<file path="config.mk">
export PLATFORM = ihp-sg13g2
export DESIGN_NAME = otp_rd_arb_flat
export DESIGN_NICKNAME = d
export VERILOG_FILES = /design/src/rtl/otp_rd_arb_pkg.sv /design/src/rtl/otp_rd_arb_if.sv /design/src/rtl/otp_rd_arb_rr_arb2.sv /design/src/rtl/otp_rd_arb.sv /design/src/flat_wrapper.sv
export SDC_FILE = /design/constraint.sdc
export NUM_CORES = 1
export LEC_CHECK = 0
export BUFFER_PORTS_ARGS = -buffer_cell sg13g2_buf_4
export CORE_MARGIN = 20
export CORE_UTILIZATION = 47
export DETAILED_ROUTE_END_ITERATION = 7
export GPL_TIMING_DRIVEN = 0
export PLACE_DENSITY = 0.78
export SKIP_LAST_GASP = 1
export SYNTH_ARGS = -nofsm -noshare
export SYNTH_HDL_FRONTEND = slang
export SYNTH_SLANG_ARGS = --single-unit
</file>
<file path="constraint.sdc">
create_clock -name clk -period 1.1 [get_ports clk]
set_input_delay 0.055 -clock clk [delete_from_list [all_inputs] [get_ports clk]]
set_output_delay 0.055 -clock clk [all_outputs]
set_load 0.02 [all_outputs]
</file>
<file path="src/rtl/otp_rd_arb_pkg.sv">
// otp_arb_pkg: shared definitions for the OTP read-port arbiter.
//   state_t            arbiter FSM encoding (ST_IDLE, ST_WAIT)
//   REQ_IF / REQ_LS    requester IDs, also the bit positions in req/gnt vectors
//   OTP_WORDS_DEFAULT  number of implemented OTP words
package otp_arb_pkg;

  typedef enum logic {
    ST_IDLE = 1'b0,
    ST_WAIT = 1'b1
  } state_t;

  localparam int unsigned REQ_IF = 0;
  localparam int unsigned REQ_LS = 1;

  localparam int unsigned OTP_WORDS_DEFAULT = 51;

endpackage

</file>
<file path="src/rtl/otp_rd_arb_if.sv">
// otp_rd_arb_if: requester-side bundle of the OTP read arbiter.
//   IF (fetch) and LS (load/store) each have req/addr held until gnt,
//   and receive a one-cycle rvalid pulse with rdata. rerr qualifies
//   whichever rvalid is high.
//   master: requester side (drives req/addr)
//   slave : arbiter side (drives gnt/rvalid/rdata/rerr)
interface otp_rd_arb_if #(
  parameter int AW = 32,
  parameter int DW = 32
);
  logic          if_req;
  logic [AW-1:0] if_addr;
  logic          if_gnt;
  logic          if_rvalid;
  logic [DW-1:0] if_rdata;

  logic          ls_req;
  logic [AW-1:0] ls_addr;
  logic          ls_gnt;
  logic          ls_rvalid;
  logic [DW-1:0] ls_rdata;

  logic          rerr;

  modport master (
    output if_req, if_addr, ls_req, ls_addr,
    input  if_gnt, if_rvalid, if_rdata, ls_gnt, ls_rvalid, ls_rdata, rerr
  );

  modport slave (
    input  if_req, if_addr, ls_req, ls_addr,
    output if_gnt, if_rvalid, if_rdata, ls_gnt, ls_rvalid, ls_rdata, rerr
  );
endinterface

</file>
<file path="src/rtl/otp_rd_arb_rr_arb2.sv">
// otp_rr_arb2: 2-way round-robin arbiter.
//   clk, rst  clock, synchronous active-high reset
//   req       request vector, bit REQ_IF / REQ_LS
//   advance   a grant is being taken this cycle; updates the pointer
//   gnt       combinational grant, one-hot or zero
//   last_reg  ID of the most recently granted requester (resets to LS,
//             so IF wins the first contention)
module otp_rr_arb2
  import otp_arb_pkg::*;
(
  input  logic       clk,
  input  logic       rst,
  input  logic [1:0] req,
  input  logic       advance,
  output logic [1:0] gnt,
  output logic       last_reg
);

  always_comb begin
    gnt = 2'b00;
    if (req[REQ_IF] && (!req[REQ_LS] || last_reg == 1'(REQ_LS))) begin
      gnt[REQ_IF] = 1'b1;
    end else if (req[REQ_LS]) begin
      gnt[REQ_LS] = 1'b1;
    end
  end

  always_ff @(posedge clk) begin
    if (rst) begin
      last_reg <= 1'(REQ_LS);
    end else if (advance && (gnt != 2'b00)) begin
      last_reg <= gnt[REQ_LS];
    end
  end

endmodule

</file>
<file path="src/rtl/otp_rd_arb.sv">
// otp_rd_arb: shares the combinational OTP read port between fetch (IF)
// and load/store (LS). The winner's address is latched onto otp_pa and
// held for cfg_wait extra cycles; the response word and error status are
// then registered and returned with a one-cycle rvalid pulse.
//   clk, rst      clock, synchronous active-high reset
//   cfg_wait      extra wait states, sampled at grant
//   bus           requester handshakes (otp_rd_arb_if.slave)
//   otp_pa        byte address to OTP (holds last address when idle)
//   otp_pdataout  OTP combinational read data
//   busy          high while an access is in flight (WAIT)
module otp_rd_arb
  import otp_arb_pkg::*;
#(
  parameter int AW        = 32,
  parameter int DW        = 32,
  parameter int OTP_WORDS = OTP_WORDS_DEFAULT,
  parameter int WW        = 4
) (
  input  logic          clk,
  input  logic          rst,
  input  logic [WW-1:0] cfg_wait,
  otp_rd_arb_if.slave   bus,
  output logic [AW-1:0] otp_pa,
  input  logic [DW-1:0] otp_pdataout,
  output logic          busy
);

  localparam logic [AW-3:0] WORD_LIMIT = (AW-2)'(OTP_WORDS);

  state_t        state_reg, state_next;
  logic [WW-1:0] cnt_reg;
  logic [AW-1:0] pa_reg;
  logic          rerr_reg;
  logic [1:0]    rvalid_reg;
  logic [1:0]    req_vec, gnt_vec, cap_sel;
  logic          last_reg;
  logic          grant, capture, acc_err;
  logic [AW-1:0] gnt_addr;

  // Requests are only visible to the arbiter in IDLE and outside reset,
  // so gnt can never assert during WAIT or for an access reset would drop.
  assign req_vec = (state_reg == ST_IDLE && !rst) ? {bus.ls_req, bus.if_req} : 2'b00;

  otp_rr_arb2 u_arb (
    .clk      (clk),
    .rst      (rst),
    .req      (req_vec),
    .advance  (grant),
    .gnt      (gnt_vec),
    .last_reg (last_reg)
  );

  assign grant    = (gnt_vec != 2'b00);
  assign gnt_addr = gnt_vec[REQ_LS] ? bus.ls_addr : bus.if_addr;

  // The round-robin pointer only moves on a grant, so during WAIT it
  // names the owner of the access in flight.
  assign cap_sel  = capture ? (last_reg ? 2'b10 : 2'b01) : 2'b00;
  assign acc_err  = (pa_reg[1:0] != 2'b00) || (pa_reg[AW-1:2] >= WORD_LIMIT);

  always_comb begin
    state_next = state_reg;
    capture    = 1'b0;
    case (state_reg)
      ST_IDLE: if (grant) state_next = ST_WAIT;
      ST_WAIT: begin
        if (cnt_reg == '0) begin
          capture    = 1'b1;
          state_next = ST_IDLE;
        end
      end
    endcase
  end

  always_ff @(posedge clk) begin
    if (rst) begin
      state_reg  <= ST_IDLE;
      cnt_reg    <= '0;
      pa_reg     <= '0;
      rerr_reg   <= 1'b0;
      rvalid_reg <= 2'b00;
    end else begin
      state_reg  <= state_next;
      rvalid_reg <= cap_sel;
      if (grant) begin
        cnt_reg <= cfg_wait;
        pa_reg  <= gnt_addr;
      end else if (state_reg == ST_WAIT && cnt_reg != '0) begin
        cnt_reg <= cnt_reg - 1'b1;
      end
      if (capture) rerr_reg <= acc_err;
    end
  end

  // One response register per requester; the non-owner keeps its value.
  for (genvar gi = 0; gi < 2; gi++) begin : g_resp
    logic [DW-1:0] rdata_reg;
    always_ff @(posedge clk) begin
      if (rst) begin
        rdata_reg <= '0;
      end else if (cap_sel[gi]) begin
        rdata_reg <= acc_err ? '0 : otp_pdataout;
      end
    end
  end

  assign otp_pa        = pa_reg;
  assign busy          = (state_reg == ST_WAIT);
  assign bus.if_gnt    = gnt_vec[REQ_IF];
  assign bus.ls_gnt    = gnt_vec[REQ_LS];
  assign bus.if_rvalid = rvalid_reg[REQ_IF];
  assign bus.ls_rvalid = rvalid_reg[REQ_LS];
  assign bus.if_rdata  = g_resp[0].rdata_reg;   // index 0 = REQ_IF
  assign bus.ls_rdata  = g_resp[1].rdata_reg;   // index 1 = REQ_LS
  assign bus.rerr      = rerr_reg;

endmodule

</file>
<file path="src/flat_wrapper.sv">
// flat-port wrapper written by rule: the top's interface ports become plain ports
module otp_rd_arb_flat import otp_arb_pkg::*;
#(
  parameter int AW        = 32,
  parameter int DW        = 32,
  parameter int OTP_WORDS = OTP_WORDS_DEFAULT,
  parameter int WW        = 4
)
  (clk, rst, cfg_wait, otp_pa, otp_pdataout, busy, bus_if_req, bus_if_addr, bus_ls_req, bus_ls_addr, bus_if_gnt, bus_if_rvalid, bus_if_rdata, bus_ls_gnt, bus_ls_rvalid, bus_ls_rdata, bus_rerr);
  otp_rd_arb_if #(.AW(AW), .DW(DW)) bus_i ();
  input  logic clk;
  input  logic rst;
  input  logic [WW-1:0] cfg_wait;
  output logic [AW-1:0] otp_pa;
  input  logic [DW-1:0] otp_pdataout;
  output logic busy;
  input wire logic [$bits(bus_i.if_req)-1:0] bus_if_req;
  input wire logic [$bits(bus_i.if_addr)-1:0] bus_if_addr;
  input wire logic [$bits(bus_i.ls_req)-1:0] bus_ls_req;
  input wire logic [$bits(bus_i.ls_addr)-1:0] bus_ls_addr;
  output wire logic [$bits(bus_i.if_gnt)-1:0] bus_if_gnt;
  output wire logic [$bits(bus_i.if_rvalid)-1:0] bus_if_rvalid;
  output wire logic [$bits(bus_i.if_rdata)-1:0] bus_if_rdata;
  output wire logic [$bits(bus_i.ls_gnt)-1:0] bus_ls_gnt;
  output wire logic [$bits(bus_i.ls_rvalid)-1:0] bus_ls_rvalid;
  output wire logic [$bits(bus_i.ls_rdata)-1:0] bus_ls_rdata;
  output wire logic [$bits(bus_i.rerr)-1:0] bus_rerr;
  assign bus_i.if_req = bus_if_req;
  assign bus_i.if_addr = bus_if_addr;
  assign bus_i.ls_req = bus_ls_req;
  assign bus_i.ls_addr = bus_ls_addr;
  assign bus_if_gnt = bus_i.if_gnt;
  assign bus_if_rvalid = bus_i.if_rvalid;
  assign bus_if_rdata = bus_i.if_rdata;
  assign bus_ls_gnt = bus_i.ls_gnt;
  assign bus_ls_rvalid = bus_i.ls_rvalid;
  assign bus_ls_rdata = bus_i.ls_rdata;
  assign bus_rerr = bus_i.rerr;
  otp_rd_arb #(.AW(AW), .DW(DW), .OTP_WORDS(OTP_WORDS), .WW(WW)) u_core (.clk(clk), .rst(rst), .cfg_wait(cfg_wait), .bus(bus_i), .otp_pa(otp_pa), .otp_pdataout(otp_pdataout), .busy(busy));
endmodule
</file>
<file path="ihp-sg13g2_excerpts/config.mk">
# Some lines of ihp-sg13g2/config.mk
# A value set with ?= is a default, which the design's own settings replace.
export DONT_USE_CELLS += \
sg13g2_lgcp_1 \
sg13g2_sighold \
sg13g2_slgcp_1 \
sg13g2_dfrbp_2
export IO_PLACER_V ?= Metal2
export IO_PLACER_H ?= Metal3
export CORE_MARGIN ?= 17.5
export PLACE_DENSITY ?= 0.65
export MIN_ROUTING_LAYER    ?= Metal2
export MAX_ROUTING_LAYER    ?= Metal5
</file>
<file path="ihp-sg13g2_excerpts/tech.lef">
# Some lines of ihp-sg13g2/lef/sg13g2_tech.lef
LAYER Metal1
  TYPE ROUTING ;
  DIRECTION HORIZONTAL ;
  PITCH 0.42 ;
  WIDTH 0.16 ;
END Metal1
LAYER Metal2
  TYPE ROUTING ;
  DIRECTION VERTICAL ;
  PITCH 0.48 ;
  WIDTH 0.20 ;
END Metal2
LAYER Metal3
  TYPE ROUTING ;
  DIRECTION HORIZONTAL ;
  PITCH 0.42 ;
  WIDTH 0.20 ;
END Metal3
LAYER Metal4
  TYPE ROUTING ;
  DIRECTION VERTICAL ;
  PITCH 0.48 ;
  WIDTH 0.20 ;
END Metal4
LAYER Metal5
  TYPE ROUTING ;
  DIRECTION HORIZONTAL ;
  PITCH 0.42 ;
  WIDTH 0.20 ;
END Metal5
# Some lines of ihp-sg13g2/lef/sg13g2_stdcell.lef
SITE CoreSite
  CLASS CORE ;
  SIZE 0.48 BY 3.78 ;
END CoreSite
</file>
<file path="ihp-sg13g2_excerpts/setRC.tcl">
# Some lines of ihp-sg13g2/setRC.tcl
# Resistance in kohm and capacitance in pF, per um of wire. Final timing uses extracted values instead.
set_layer_rc -layer Metal2 -resistance 2.53519E-03 -capacitance 1.69121E-04
set_layer_rc -layer Metal3 -resistance 1.54329E-03 -capacitance 1.82832E-04
set_layer_rc -layer Metal4 -resistance 6.31424E-04 -capacitance 1.66454E-04
set_layer_rc -layer Metal5 -resistance 6.84051E-04 -capacitance 8.57431E-05
set_wire_rc -signal -resistance 2.07259E-03 -capacitance 1.73072E-04
set_wire_rc -clock -resistance 2.48603E-03 -capacitance 1.44812E-04
</file>
<file path="ihp-sg13g2_excerpts/cells.lib">
/* An excerpt, not the whole library; the values are those that the flow read. It holds, for a
   selection of cell families, the type with the most total area after synthesis of the first run.
   Some cells of the worst setup path after layout of the first run are included. Some of that
   path's arcs have their delay table, with only the index points near the path's slews and loads.
   The other tables are samples, cut to their first index points. Other cells, attributes and tables
   are omitted. */
/* ihp-sg13g2/lib/sg13g2_stdcell_typ_1p20V_25C.lib */
library (sg13g2_stdcell_typ_1p20V_25C) {
  delay_model : table_lookup;
  capacitive_load_unit (1,pf);
  leakage_power_unit : "1pW";
  time_unit : "1ns";
  voltage_unit : "1V";
  nom_temperature : 25;
  nom_voltage : 1.2;
  operating_conditions (sg13g2_stdcell_typ_1p20V_25C) {
    process : 1;
    temperature : 25;
    voltage : 1.2;
  }
  lu_table_template (TIMING_DELAY_7x7ds1) {
    variable_1 : input_net_transition;
    variable_2 : total_output_net_capacitance;
  }
  power_lut_template (passive_POWER_7x1ds1) {
    variable_1 : input_transition_time;
  }
  cell (sg13g2_buf_16) {
    area : 45.36;
    pin (X) {
      direction : "output";
      function : "A";
      max_capacitance : 4.8;
      timing () {
        related_pin : "A";
        timing_sense : positive_unate;
        timing_type : combinational;
        cell_fall (TIMING_DELAY_7x7ds1) {
          index_1 ("0.0186, 0.0966, 0.174");
          index_2 ("0.001, 0.3744");
          values ( \
            "0.0631229, 0.12956", \
            "0.100157, 0.167888", \
            "0.124746, 0.194519" \
          );
        }
      }
    }
    pin (A) {
      direction : "input";
      capacitance : 0.0170499;
      rise_capacitance : 0.0173358;
      fall_capacitance : 0.016764;
    }
  }
  cell (sg13g2_buf_8) {
    area : 23.5872;
    pin (X) {
      direction : "output";
      function : "A";
      max_capacitance : 2.4;
      timing () {
        related_pin : "A";
        timing_sense : positive_unate;
        timing_type : combinational;
        cell_fall (TIMING_DELAY_7x7ds1) {
          index_1 ("0.0186, 0.0966, 0.174");
          index_2 ("0.001, 0.1872");
          values ( \
            "0.0630408, 0.128584", \
            "0.100198, 0.166951", \
            "0.124937, 0.193854" \
          );
        }
      }
    }
    pin (A) {
      direction : "input";
      capacitance : 0.00856578;
      rise_capacitance : 0.00870885;
      fall_capacitance : 0.00842272;
    }
  }
  cell (sg13g2_dfrbpq_1) {
    area : 48.9888;
    cell_leakage_power : 510.516;
    pin (Q) {
      direction : "output";
      function : "IQ";
      max_capacitance : 0.3;
      timing () {
        related_pin : "CLK";
        timing_sense : non_unate;
        timing_type : rising_edge;
        cell_fall (TIMING_DELAY_7x7ds1) {
          index_1 ("0.0186, 0.0966, 0.174");
          index_2 ("0.001, 0.0234, 0.039, 0.0648");
          values ( \
            "0.154285, 0.209118, 0.243731, 0.300859", \
            "0.191894, 0.246853, 0.281603, 0.338701", \
            "0.217177, 0.272107, 0.306819, 0.363899" \
          );
        }
      }
    }
    pin (CLK) {
      direction : "input";
      capacitance : 0.00276968;
      rise_capacitance : 0.00296935;
      fall_capacitance : 0.00253673;
      internal_power () {
        rise_power (passive_POWER_7x1ds1) {
          index_1 ("0.0186, 0.0966, 0.174");
          values ( \
            "0.0110468, 0.0106605, 0.0106869" \
          );
        }
      }
    }
    pin (D) {
      direction : "input";
      capacitance : 0.00141962;
      rise_capacitance : 0.00140953;
      fall_capacitance : 0.00142972;
    }
    pin (RESET_B) {
      direction : "input";
      capacitance : 0.00508666;
      rise_capacitance : 0.00509659;
      fall_capacitance : 0.00507838;
    }
    ff (IQ,IQN) {
      clear : "RESET_B'";
      clocked_on : "CLK";
      next_state : "D";
    }
  }
  cell (sg13g2_nand3_1) {
    area : 9.072;
    cell_leakage_power : 87.1848;
    pin (Y) {
      direction : "output";
      function : "!(A*B*C)";
      max_capacitance : 0.3;
    }
    pin (A) {
      direction : "input";
      capacitance : 0.00287977;
      rise_capacitance : 0.00291574;
      fall_capacitance : 0.0028438;
    }
    pin (B) {
      direction : "input";
      capacitance : 0.00300949;
      rise_capacitance : 0.00311491;
      fall_capacitance : 0.00290407;
    }
    pin (C) {
      direction : "input";
      capacitance : 0.00297917;
      rise_capacitance : 0.00310025;
      fall_capacitance : 0.00285809;
    }
  }
  cell (sg13g2_nand4_1) {
    area : 10.8864;
    pin (Y) {
      direction : "output";
      function : "!(A*B*C*D)";
      max_capacitance : 0.3;
      timing () {
        related_pin : "D";
        timing_sense : negative_unate;
        timing_type : combinational;
        cell_fall (TIMING_DELAY_7x7ds1) {
          index_1 ("0.0966, 0.174");
          index_2 ("0.001, 0.0234");
          values ( \
            "0.108794, 0.289985", \
            "0.1265, 0.313436" \
          );
        }
      }
    }
    pin (A) {
      direction : "input";
      capacitance : 0.00287103;
      rise_capacitance : 0.00290247;
      fall_capacitance : 0.00283958;
    }
    pin (B) {
      direction : "input";
      capacitance : 0.00301034;
      rise_capacitance : 0.00310698;
      fall_capacitance : 0.00291369;
    }
    pin (C) {
      direction : "input";
      capacitance : 0.00302907;
      rise_capacitance : 0.00313842;
      fall_capacitance : 0.00291972;
    }
    pin (D) {
      direction : "input";
      capacitance : 0.00299934;
      rise_capacitance : 0.00312127;
      fall_capacitance : 0.00287742;
    }
  }
  cell (sg13g2_nor4_2) {
    area : 21.7728;
    pin (Y) {
      direction : "output";
      function : "!(A+B+C+D)";
      max_capacitance : 0.6;
      timing () {
        related_pin : "A";
        timing_sense : negative_unate;
        timing_type : combinational;
        cell_rise (TIMING_DELAY_7x7ds1) {
          index_1 ("0.0186, 0.0966");
          index_2 ("0.001, 0.0468");
          values ( \
            "0.111204, 0.386114", \
            "0.13666, 0.41212" \
          );
        }
      }
    }
    pin (A) {
      direction : "input";
      capacitance : 0.00575888;
      rise_capacitance : 0.00569235;
      fall_capacitance : 0.0058254;
    }
    pin (B) {
      direction : "input";
      capacitance : 0.00571716;
      rise_capacitance : 0.00569981;
      fall_capacitance : 0.0057345;
    }
    pin (C) {
      direction : "input";
      capacitance : 0.00567206;
      rise_capacitance : 0.00570015;
      fall_capacitance : 0.00564397;
    }
    pin (D) {
      direction : "input";
      capacitance : 0.00553397;
      rise_capacitance : 0.00571868;
      fall_capacitance : 0.00534926;
    }
  }
  cell (sg13g2_o21ai_1) {
    area : 9.072;
    cell_leakage_power : 126.64;
    pin (Y) {
      direction : "output";
      function : "!((A1+A2)*B1)";
      max_capacitance : 0.3;
      timing () {
        related_pin : "A2";
        timing_sense : negative_unate;
        timing_type : combinational;
        cell_rise (TIMING_DELAY_7x7ds1) {
          index_1 ("0.0186, 0.0966, 0.174");
          index_2 ("0.001, 0.0234");
          values ( \
            "0.0584838, 0.216364", \
            "0.0878974, 0.251992", \
            "0.108542, 0.286795" \
          );
        }
      }
    }
    pin (A1) {
      direction : "input";
      capacitance : 0.00337155;
      rise_capacitance : 0.00346418;
      fall_capacitance : 0.00327892;
    }
    pin (A2) {
      direction : "input";
      capacitance : 0.0033406;
      rise_capacitance : 0.00352754;
      fall_capacitance : 0.00315366;
    }
    pin (B1) {
      direction : "input";
      capacitance : 0.00320963;
      rise_capacitance : 0.00329962;
      fall_capacitance : 0.00311964;
    }
  }
  cell (sg13g2_or2_1) {
    area : 9.072;
    pin (X) {
      direction : "output";
      function : "(A+B)";
      max_capacitance : 0.3;
      timing () {
        related_pin : "A";
        timing_sense : positive_unate;
        timing_type : combinational;
        cell_fall (TIMING_DELAY_7x7ds1) {
          index_1 ("0.0966, 0.174, 0.3294");
          index_2 ("0.001, 0.0234");
          values ( \
            "0.122088, 0.187558", \
            "0.142595, 0.209748", \
            "0.172335, 0.242905" \
          );
        }
      }
    }
    pin (A) {
      direction : "input";
      capacitance : 0.00246875;
      rise_capacitance : 0.0024593;
      fall_capacitance : 0.00247819;
    }
    pin (B) {
      direction : "input";
      capacitance : 0.00229712;
      rise_capacitance : 0.00234896;
      fall_capacitance : 0.00224527;
    }
  }
}
</file>
# Use of the excerpt's cells after synthesis of the first run
# cell n area_um2
set synth_cells_by_type {}
lappend synth_cells_by_type {dfrbpq_1 105 5143.8}
lappend synth_cells_by_type {nand3_1 132 1197.5}
lappend synth_cells_by_type {o21ai_1 101 916.3}
lappend synth_cells_by_type {buf_8 19 448.2}
lappend synth_cells_by_type {buf_16 1 45.4}
lappend synth_cells_by_type {nor4_2 1 21.8}
lappend synth_cells_by_type {nand4_1 1 10.9}
lappend synth_cells_by_type {or2_1 1 9.1}
lappend synth_cells_by_type {{other types (20)} 254 2375.0}
lappend synth_cells_by_type {{all cells} 615 10167.9}

# Cell delays on the worst setup path of the routed design of the first run
# Loads are pin plus wire capacitance. Wire resistance can move a delay away from a plain table lookup.
dict set report layout_path_start {
  kind {flip-flop to flip-flop}
  launch_clk_at_ns 0.2955
}
# cell pins edges input_wire_delay_ns in_slew_ns fanout load_pF arc_delay_ns out_arrival_ns
set layout_arcs {}
lappend layout_arcs {dfrbpq_1 {CLK to Q} {rise to fall} 0.0000 0.0307 3 0.0255 0.2193 0.5148}
lappend layout_arcs {nor4_2 {A to Y} {fall to rise} 0.0006 0.0840 1 0.0111 0.1934 0.7088}
lappend layout_arcs {nand4_1 {D to Y} {rise to fall} 0.0002 0.1536 2 0.0139 0.2286 0.9377}
lappend layout_arcs {or2_1 {A to X} {fall to fall} 0.0003 0.1913 1 0.0113 0.1769 1.1149}
lappend layout_arcs {buf_8 {A to X} {fall to fall} 0.0001 0.0542 2 0.0258 0.0886 1.2037}
lappend layout_arcs {buf_16 {A to X} {fall to fall} 0.0006 0.0259 8 0.0865 0.0812 1.2855}
lappend layout_arcs {buf_16 {A to X} {fall to fall} 0.0018 0.0313 2 0.0269 0.0738 1.3610}
lappend layout_arcs {buf_16 {A to X} {fall to fall} 0.0003 0.0213 8 0.0412 0.0714 1.4327}
lappend layout_arcs {o21ai_1 {A2 to Y} {fall to rise} 0.0008 0.0234 1 0.0070 0.1025 1.5360}
dict set report layout_capture {
  arrival_ns 1.5362
  t_required_ns 1.2600
  path_slack_ns -0.2761
}

==> results.toml, run 1 <==
[worst_setup_path]
crit_required_ns = 1.26
critPathArrivalTime_ns = 1.54
worst_setup_path_start_kind = "register"
cp-end-kind = "register"
worstPathMaxFanout = 8
setup.worst_path.class = "register to register"
rr_worst_depth = 8

[routing]
num_vias = 6050
ant_nets = 0
wl_mm = 31.8
via_per_inst = 5.72
drt_iter0_markers = 379
drc = 0
wire_per_inst_um = 30.1
firstDrtPassIters = 5

[floorplanning]
design.core.area_sq_um = 21100
rows = 38
io_pins = 206
dieHeight_um = 187
die-area_sq_um = 35000
die_w_um = 187
initial_core_util = 0.482
tapCellCount = 0

[cts]
cts_tree = "built"
cts_sinks = 105
clk_latency_ns = 0.30
cts_htree_levels = 4
clk_pin_slew_ns = 0.03
clockBufferDepth = 2
cts_made_buffers = 17
cts_root_buf = "buf_8"

[logic_synthesis]
syn_inst = 615
yosysWarnings = 1
ys_seq_area_frac = 0.506
synth_top_area_share = 0.506
synth_seq_cells = 105
synth.avg_cell_area_sq_um = 16.5
yosys.area.top_type = "dfrbpq_1"
synth_area_leaders = "dfrbpq_1 (51%), nand3_1 (12%), o21ai_1 (9.0%)"
synth_area_sq_um = 10200
ys_types = 28

[global_routing]
grt_usage = 0.113
grt_max_degree = 17
grt_pass1_wl_mm = 43.8
overflow = 0
antenna_found_initial = 0
grt_pass1_vias = 6076

[timing]
slew-limit-headroom = 0.880
drv_slew = 0
setup_slack_ns = -0.276
finalSetupTns_ns = -17.05
setup_viol = 97
max_slew.worst_pin.slew_ns = 0.300
hold_viol = 0
fin_crit_ns = 1.38
clock.fmax_mhz = 727
fin_crit_sh = 1.25
fin_skew_ns = 0.0107
rsz0062_at_grt = "true"
drv_fanout = 1

[cells_and_area]
antenna_cells = 0
fin_util = 0.818
register_area_sq_um = 5160
final_cell_area_sq_um = 17200
multi_input_area_sq_um = 3980
drive_gt1_frac = 0.342
synthToLayoutAreaGrowth_pct = 69.6
n_fill_cell = 707
fin_nets = 1148

[pwr]
comb_power_share = 0.146
netSwitchingFraction = 0.184
finalPower_mw = 10.4
ir_worst_vdd_mv = 7.42
seqPwrFrac = 0.521
p_leak_nw = 450
p_sw_mw = 1.90
p_clk_frac = 0.332
p_per_area_nw_per_um2 = 602
p_int_mw = 8.47

[status]
outcome = "complete, but fails checks"
violations = "fanout limit, setup timing"

[placed_design]
place_congestion = 0.607
place_area_sq_um = 14300
portBuffers = 205
hpwl_mm = 22.7

[worst_hold_path]
min_path_type = "input pin to register"
holdPathStages = 4

[flow_run]
max_cap_viol_count = 0
worst max-delay path, stage by stage, from the launching register on:
cell and delay, ns:
dfrbpq_1 0.22, nor4_2 0.19, nand4_1 0.23, or2_1 0.18, buf_8 0.09, buf_16 0.08, buf_16 0.07, buf_16 0.07
o21ai_1 0.10
power groups by stage:
stage	Clock [mW]	Sequential, mW	Combinational, mW
floorplan	0	5.48	0.503
global placement	0	5.43	1.02
detailed placement	0	5.44	1.07
CTS	3.47	5.40	1.22
global route	3.64	5.41	1.61
finish	3.45	5.41	1.52
synthesized netlist by cell type:
cell type / n
a21o_1: 2
a21oi_1: 40
a22oi_1: 1
and2_1: 1
and3_1: 3
buf_1: 17
buf_16: 1
buf_2: 16
buf_4: 7
buf_8: 19
dfrbpq_1: 105
inv_1: 66
mux2_1: 32
nand2_1: 8
nand2b_1: 3
nand2b_2: 1
nand3_1: 132
nand4_1: 1
nor2_1: 10
nor2b_1: 35
nor3_1: 2
nor4_1: 7
nor4_2: 1
o21ai_1: 101
or2_1: 1
or2_2: 1
or4_2: 1
tiehi: 1
per-stage QoR:
| stage | instances | setup WS [ns] | hold WS, ns |
|---|---|---|---|
| after global placement | 924 | -0.188 | 0.229 |
| after CTS | 1040 | -0.123 | 0.0000489 |
| after detailed placement | 975 | -0.548 | 0.240 |
| final | 1057 | -0.276 | 0.0112 |
| after global routing | 1057 | -0.328 | -0.00749 |
| after floorplan | 719 | 0.0160 | 0.159 |
final cells by class:
cell class              instances  area share
flip-flops and latches        105       0.299
repair buffers                310       0.283
multi-input cells             383       0.231
plain buffers                  56      0.0732
clock buffers                  25      0.0468
tie cells                     105      0.0442
inverters                      66      0.0208
clock inverters                 7     0.00221
cells in the final DEF, fill, tap and decap left out, drive strengths merged:
master,netlist,final
dfrbpq,105,105
or2,2,2
and2,1,1
nor3,2,2
dlygate4sd3,0,12
o21ai,101,101
nand2,8,8
mux2,32,32
or4,1,1
nor2,10,10
inv,66,73
nor4,8,8
nor2b,35,35
nand3,132,132
a21o,2,2
nand2b,4,4
nand4,1,1
buf,60,379
tiehi,1,105
a21oi,40,40
and3,3,3
a22oi,1,1
what timing repair did:
item / 4_1_cts / 5_1_grt
pin swaps: 63 / 40
hold endpoints to repair: 10 / 1
hold buffers: 10 / 2
gates resized for setup: 116 / 81
setup buffers: 26 / 20
endpoints found under the setup margin: 101 / 98
worst paths after layout:
| path | slack [ns] | startpoint | to |
|---|---|---|---|
| setup reg to reg | -0.28 | u_core.otp_pa[24] | u_core.bus.ls_rdata[30] |
| setup / recovery | -0.28 | u_core.otp_pa[24] | u_core.bus.ls_rdata[30] |
| hold / removal | 0.01 | bus_if_addr[20] | u_core.otp_pa[20] |
| hold reg to reg | 0.29 | u_core.bus.ls_rdata[17] | u_core.bus.ls_rdata[17] |
logic make-up (layout without fill, tap and decap cells):
group                  after synthesis  after routing  synth area share
flip-flops                         105            105             0.506
AO/OA/AOI/OAI                      144            144             0.129
buffers and inverters              126            464             0.120
multiplexers                        32             32            0.0571
AND/OR/NAND/NOR                    207            207             0.187
other                                1            105          0.000714
per-layer routing:
| layer | wire, um | track usage | up-vias |
|---|---|---|---|
| Metal1 | - | - | 2954 |
| Metal2 | 16200 | 0.283 | 2852 |
| Metal3 | 13700 | 0.178 | 234 |
| Metal4 | 1770 | 0.00272 | 10 |
| Metal5 | 58 | 0 | - |
No activity file was read; power rests on OpenSTA's default activity.
==> run 2, diff against run 1 <==
--- a/config.mk
+++ b/config.mk
@@ -5,13 +5,13 @@
 export SDC_FILE = /design/constraint.sdc
 export NUM_CORES = 1
 export LEC_CHECK = 0
+export ABC_CLOCK_PERIOD_IN_PS = 1100
 export BUFFER_PORTS_ARGS = -buffer_cell sg13g2_buf_4
 export CORE_MARGIN = 20
 export CORE_UTILIZATION = 47
 export DETAILED_ROUTE_END_ITERATION = 7
 export GPL_TIMING_DRIVEN = 0
 export PLACE_DENSITY = 0.78
-export SKIP_LAST_GASP = 1
 export SYNTH_ARGS = -nofsm -noshare
 export SYNTH_HDL_FRONTEND = slang
 export SYNTH_SLANG_ARGS = --single-unit
==> run 2 against run 1 <==
The run still ends with fanout limit, setup timing unresolved. Routed wire length rose by 0.55%. Combinational power about the same. Total power increased by 0.20%. Fmax grew 4.8%. Critical path type unchanged. Setup slack improved by 0.063 ns. Critical path depth stayed put. Sequential share of layout area shrank 0.14 points. Clock skew increased by 0.0014 ns. First-iteration DRC count is 11% higher. Non-clock buffer count is the same.
==> results.toml, run 2 (synthesis gave the netlist of run 1 again) <==
[pwr]
comb_power_share = 0.147
p_per_area_nw_per_um2 = 600
p_int_mw = 8.48
netSwitchingFraction = 0.184
p_sw_mw = 1.92
p_clk_frac = 0.332
seqPwrFrac = 0.520
ir_worst_vdd_mv = 5.63
p_leak_nw = 447

[worst_setup_path]
worst_setup_path_start_kind = "register"
worstPathMaxFanout = 8
critPathSlowestCell = "nand4_1"
crit_required_ns = 1.27
cp-end-kind = "register"
max_stage_delay_ns = 0.20
crit_chain = "nor4_2 > nand4_1 > or2_1 > buf_8 > buf_16 > buf_8 > buf_16 > o21ai_1"
setup.worst_path.class = "register to register"
critPathArrivalTime_ns = 1.48

[timing]
clock.fmax_mhz = 762
rsz0062_at_grt = "true"
hold_viol = 0
drv_slew = 0
fin_crit_sh = 1.19
fin_crit_ns = 1.31
fin_skew_ns = 0.0121
max_slew.worst_pin.slew_ns = 0.300
slew-limit-headroom = 0.880
drv_fanout = 1
setup_viol = 97
setup_slack_ns = -0.213
finalSetupTns_ns = -12.20

[cts]
clockBufferDepth = 2
cts_htree_levels = 4
cts_root_buf = "buf_8"
cts_tree = "built"
cts_sinks = 105
cts_made_buffers = 17
clk_latency_ns = 0.31
clk_pin_slew_ns = 0.03

[floorplanning]
die_w_um = 187
design.core.area_sq_um = 21100
io_pins = 206
dieHeight_um = 187
die-area_sq_um = 35000
rows = 38
initial_core_util = 0.482
tapCellCount = 0

[cells_and_area]
synthToLayoutAreaGrowth_pct = 70.4
final_common_cell = "buf_4"
drive_gt1_frac = 0.347
n_fill_cell = 711
final_cell_mix = "buf_4 (214), nand3_1 (132), tiehi (105), o21ai_1 (101), dfrbpq_1 (94)"
antenna_cells = 0
fin_nets = 1148

[routing]
routed.top_layer = "Metal5"
num_vias = 6036
drc = 0
ant_nets = 0
metal4WireLength_mm = 1.60
wl_mm = 31.9
wire_per_inst_um = 30.2
firstDrtPassIters = 5
via_per_inst = 5.71
drt_iter0_markers = 422
route.layer.metal2.wl_mm = 16.5
wl_metal3_mm = 13.8

[global_routing]
grt_usage = 0.113
overflow = 0
grt_pass1_vias = 6076
antenna_found_initial = 0
grt_max_degree = 17
grt_pass1_wl_mm = 43.8

[placed_design]
dp_slack_ns = -0.548
place_congestion = 0.607
hpwl_mm = 22.7
portBuffers = 205

[status]
outcome = "complete, but fails checks"
violations = "fanout limit, setup timing"

[flow_run]
max_cap_viol_count = 0

[worst_hold_path]
min_path_type = "input pin to register"
[run 2: cell types whose count changed in the layout (fill, tap and decap cells not counted)]
cell / previous run / this run
a21oi_2: 20 / 22
a21oi_1: 20 / 18
buf_8: 41 / 40
nand2_2: 0 / 1
buf_16: 46 / 48
nand2_1: 8 / 7
buf_4: 213 / 214
buf_1: 63 / 61
[run 2: what timing repair did]
item	in CTS	in global routing
pin swaps	63	44
hold buffers	10	2
hold endpoints to repair	10	1
resized for setup	116	91
setup buffers	26	20
endpoints found under the setup margin	101	98
[run 2: per-layer routing]
metal / global-route usage / vias to the layer above
Metal4: 0.00272 / 3
Metal5: 0 / -
Metal2: 0.283 / 2850
Metal3: 0.178 / 227
Metal1: - / 2956
[run 2: metrics by stage]
step                      instances  cell area (sq um)  hold WS [ns]   util  power [mW]
after CTS                      1040              16300     0.0000489  0.771        10.1
after floorplan                 719              11000         0.159      -        5.98
final                          1057              17300        0.0165  0.821        10.4
after detailed placement        975              14300         0.240  0.678        6.51
after global placement          924              13900         0.229  0.660        6.44
after global routing           1057              17300     -0.000209  0.821        10.7
[run 2: cell type report]
type | count | area, sq um | share of cell area
timing repair buffer | 310 | 4910 | 0.283
buffer | 56 | 1290 | 0.0747
sequential | 105 | 5160 | 0.298
multi-input combinational | 383 | 4000 | 0.231
inverter | 66 | 359 | 0.0207
clock buffer | 25 | 807 | 0.0466
clock inverter | 7 | 38.1 | 0.00220
tie | 105 | 762 | 0.0440
[run 2: critical path, delay by kind of cell, from the launching register on]
kind	cells	cell delay, ns
AND/OR/NAND/NOR	3	0.56
AO/OA/AOI/OAI	1	0.10
flip-flops	1	0.19
buffers and inverters	4	0.33
[run 2: power by group through the flow]
stage	combinational (mW)	clock (mW)	sequential, mW
after floorplan	0.503	0	5.48
after global placement	1.02	0	5.43
after detailed placement	1.07	0	5.44
after CTS	1.22	3.47	5.40
after global routing	1.63	3.63	5.42
final	1.53	3.45	5.41
[run 2: final timing paths]
| path | start | end | slack (ns) | depth (start not counted) |
|---|---|---|---|---|
| worst max register to register | u_core.otp_pa[0] | u_core.bus.if_rdata[23] | -0.21 | 8 |
| worst min-delay path | bus_if_addr[2] | u_core.otp_pa[2] | 0.02 | 4 |
| worst min register to register | u_core.bus.ls_rdata[17] | u_core.bus.ls_rdata[17] | 0.29 | 2 |
| worst max-delay path | u_core.otp_pa[0] | u_core.bus.if_rdata[23] | -0.21 | 8 |
==> run 3, diff against run 2 <==
--- a/config.mk
+++ b/config.mk
@@ -5,7 +5,7 @@
 export SDC_FILE = /design/constraint.sdc
 export NUM_CORES = 1
 export LEC_CHECK = 0
-export ABC_CLOCK_PERIOD_IN_PS = 1100
+export ABC_CLOCK_PERIOD_IN_PS = 1200
 export BUFFER_PORTS_ARGS = -buffer_cell sg13g2_buf_4
 export CORE_MARGIN = 20
 export CORE_UTILIZATION = 47
==> constraint.sdc (replaced) <==
create_clock -name clk -period 1.2 [get_ports clk]
set_input_delay 0.06 -clock clk [delete_from_list [all_inputs] [get_ports clk]]
set_output_delay 0.06 -clock clk [all_outputs]
set_load 0.02 [all_outputs]
==> run 3 against run 2 <==
The flow still finishes with violations (fanout limit, setup timing). Register-to-register slack improved by 0.07 ns. Cell area is 2.3% lower. Combinational power decreased by 15%. Sequential power is 8.3% lower. Die area is the same. Count of clock-buffer cells in the layout down 8. Clock power fell by 12%. Flip-flop and latch count unchanged. Total power down 11%.
==> results.toml, run 3 (synthesis gave the netlist of run 1 again) <==
[status]
outcome = "complete, but fails checks"
violations = "fanout limit, setup timing"

[pwr]
netSwitchingFraction = 0.180
ir_worst_vdd_mv = 11.9
comb_power_share = 0.140
p_leak_nw = 459
p_clk_frac = 0.327
p_int_mw = 7.62
seqPwrFrac = 0.533
p_per_area_nw_per_um2 = 549
p_sw_mw = 1.68

[placed_design]
place_congestion = 0.617
dp_slack_ns = -0.529
portBuffers = 205
hpwl_mm = 23.0

[worst_setup_path]
setup.worst_path.class = "register to register"
cp-end-kind = "register"
crit_chain = "nor4_2 > nand4_1 > or2_1 > buf_8 > buf_16 > buf_16 > buf_16 > o21ai_1"
crit_required_ns = 1.36
max_stage_delay_ns = 0.22
critPathSlowestCell = "dfrbpq_1"
crit_family = "simple AND/OR/NAND/NOR gates"
worstPathMaxFanout = 8
cpMostUsedCell = "buf_16"
worst_setup_path_start_kind = "register"
critPathArrivalTime_ns = 1.50
crit_buf_inv = 4

[cts]
clk_latency_ns = 0.30
cts_tree = "built"
clockBufferDepth = 2
cts_sinks = 105
cts_htree_levels = 4
cts_root_buf = "buf_8"
cts_made_buffers = 17
clk_pin_slew_ns = 0.03

[routing]
drc = 0
firstDrtPassIters = 5
via_per_inst = 5.65
wire_per_inst_um = 29.6
drt_iter0_markers = 393
num_vias = 5932
wl_mm = 31.0
ant_nets = 0

[cells_and_area]
final_common_cell = "buf_4"
fin_nets = 1148
synthToLayoutAreaGrowth_pct = 66.5
antenna_cells = 0
drive_gt1_frac = 0.326
final_cell_mix = "buf_4 (209), nand3_1 (132), tiehi (105), o21ai_1 (101), dfrbpq_1 (99)"
fin_util = 0.802

[floorplanning]
dieHeight_um = 187
die-area_sq_um = 35000
design.core.area_sq_um = 21100
io_pins = 206
die_w_um = 187
rows = 38
tapCellCount = 0
initial_core_util = 0.482

[timing]
max_slew.worst_pin.slew_ns = 0.338
hold_viol = 0
fin_crit_ns = 1.35
slew-limit-headroom = 0.865
drv_slew = 0
setup_viol = 69
fin_skew_ns = 0.0103
rsz0062_at_grt = "true"
setup_slack_ns = -0.147
fin_crit_sh = 1.12
clock.fmax_mhz = 743
drv_fanout = 1

[global_routing]
antenna_found_initial = 0
overflow = 0
grt_usage = 0.111
grt_max_degree = 17
grt_pass1_vias = 5973
grt_pass1_wl_mm = 43.1

[flow_run]
max_cap_viol_count = 0

[worst_hold_path]
min_path_type = "input pin to register"
[run 3: changes by cell type in the layout (fill, tap and decap cells not counted), sizes merged]
| cell | previous run | this run |
|---|---|---|
| buf | 379 | 367 |
| dlygate4sd3 | 12 | 16 |
[run 3: power groups by stage]
stage / registers (mW) / clock network (mW) / logic (mW)
global route: 4.96 / 3.21 / 1.38
CTS: 4.94 / 3.08 / 1.07
global placement: 4.98 / 0 / 0.924
finish: 4.96 / 3.04 / 1.30
floorplan: 5.02 / 0 / 0.454
detailed placement: 4.98 / 0 / 0.978
[run 3: layer usage]
metal / GRT usage / wire, um
Metal2: 0.275 / 16300
Metal3: 0.177 / 13400
Metal4: 0.00182 / 1330
Metal5: 0 / 30
[run 3: worst register-to-register path, stage by stage, from the launching register on]
cell and delay [ns]:
dfrbpq_1 0.22, nor4_2 0.19, nand4_1 0.20, or2_1 0.17, buf_8 0.09, buf_16 0.09, buf_16 0.08, buf_16 0.07
o21ai_1 0.10
[run 3: area by class of cell]
class | count | area (sq um)
flip-flops and latches | 105 | 5150
repair buffers | 309 | 4700
fillers | 749 | 4170
multi-input cells | 383 | 3940
plain buffers | 57 | 1220
tie cells | 105 | 762
clock buffers | 17 | 749
inverters | 66 | 359
clock inverters | 7 | 38.1
[run 3: path summary, 6_finish.rpt]
kind | start | to | slack, ns | cells past startpoint
max | u_core.otp_pa[24] | u_core.bus.ls_rdata[29] | -0.15 | 8
min | bus_ls_addr[16] | u_core.otp_pa[16] | 0.02 | 4
max reg2reg | u_core.otp_pa[24] | u_core.bus.ls_rdata[29] | -0.15 | 8
min reg2reg | u_core.bus.ls_rdata[7] | u_core.bus.ls_rdata[7] | 0.29 | 2
[run 3: stage by stage]
step	TNS (ns)	hold slack [ns]	power, mW	cell area (sq um)	cells
floorplan	0	0.164	5.47	10900	719
global placement	-6.56	0.234	5.90	13900	924
detailed placement	-35.90	0.237	5.96	14300	975
CTS	-3.82	0.00182	9.09	15800	1021
global route	-11.58	0.00634	9.55	16900	1049
finish	-6.70	0.0181	9.29	16900	1049
[run 3: what timing repair did]
item | CTS | global route
gates resized for setup | 78 | 86
endpoints found under the hold margin | 7 | 7
pin swaps | 52 | 43
hold buffers | 7 | 9
endpoints found under the setup margin | 97 | 97
setup buffers | 16 | 23
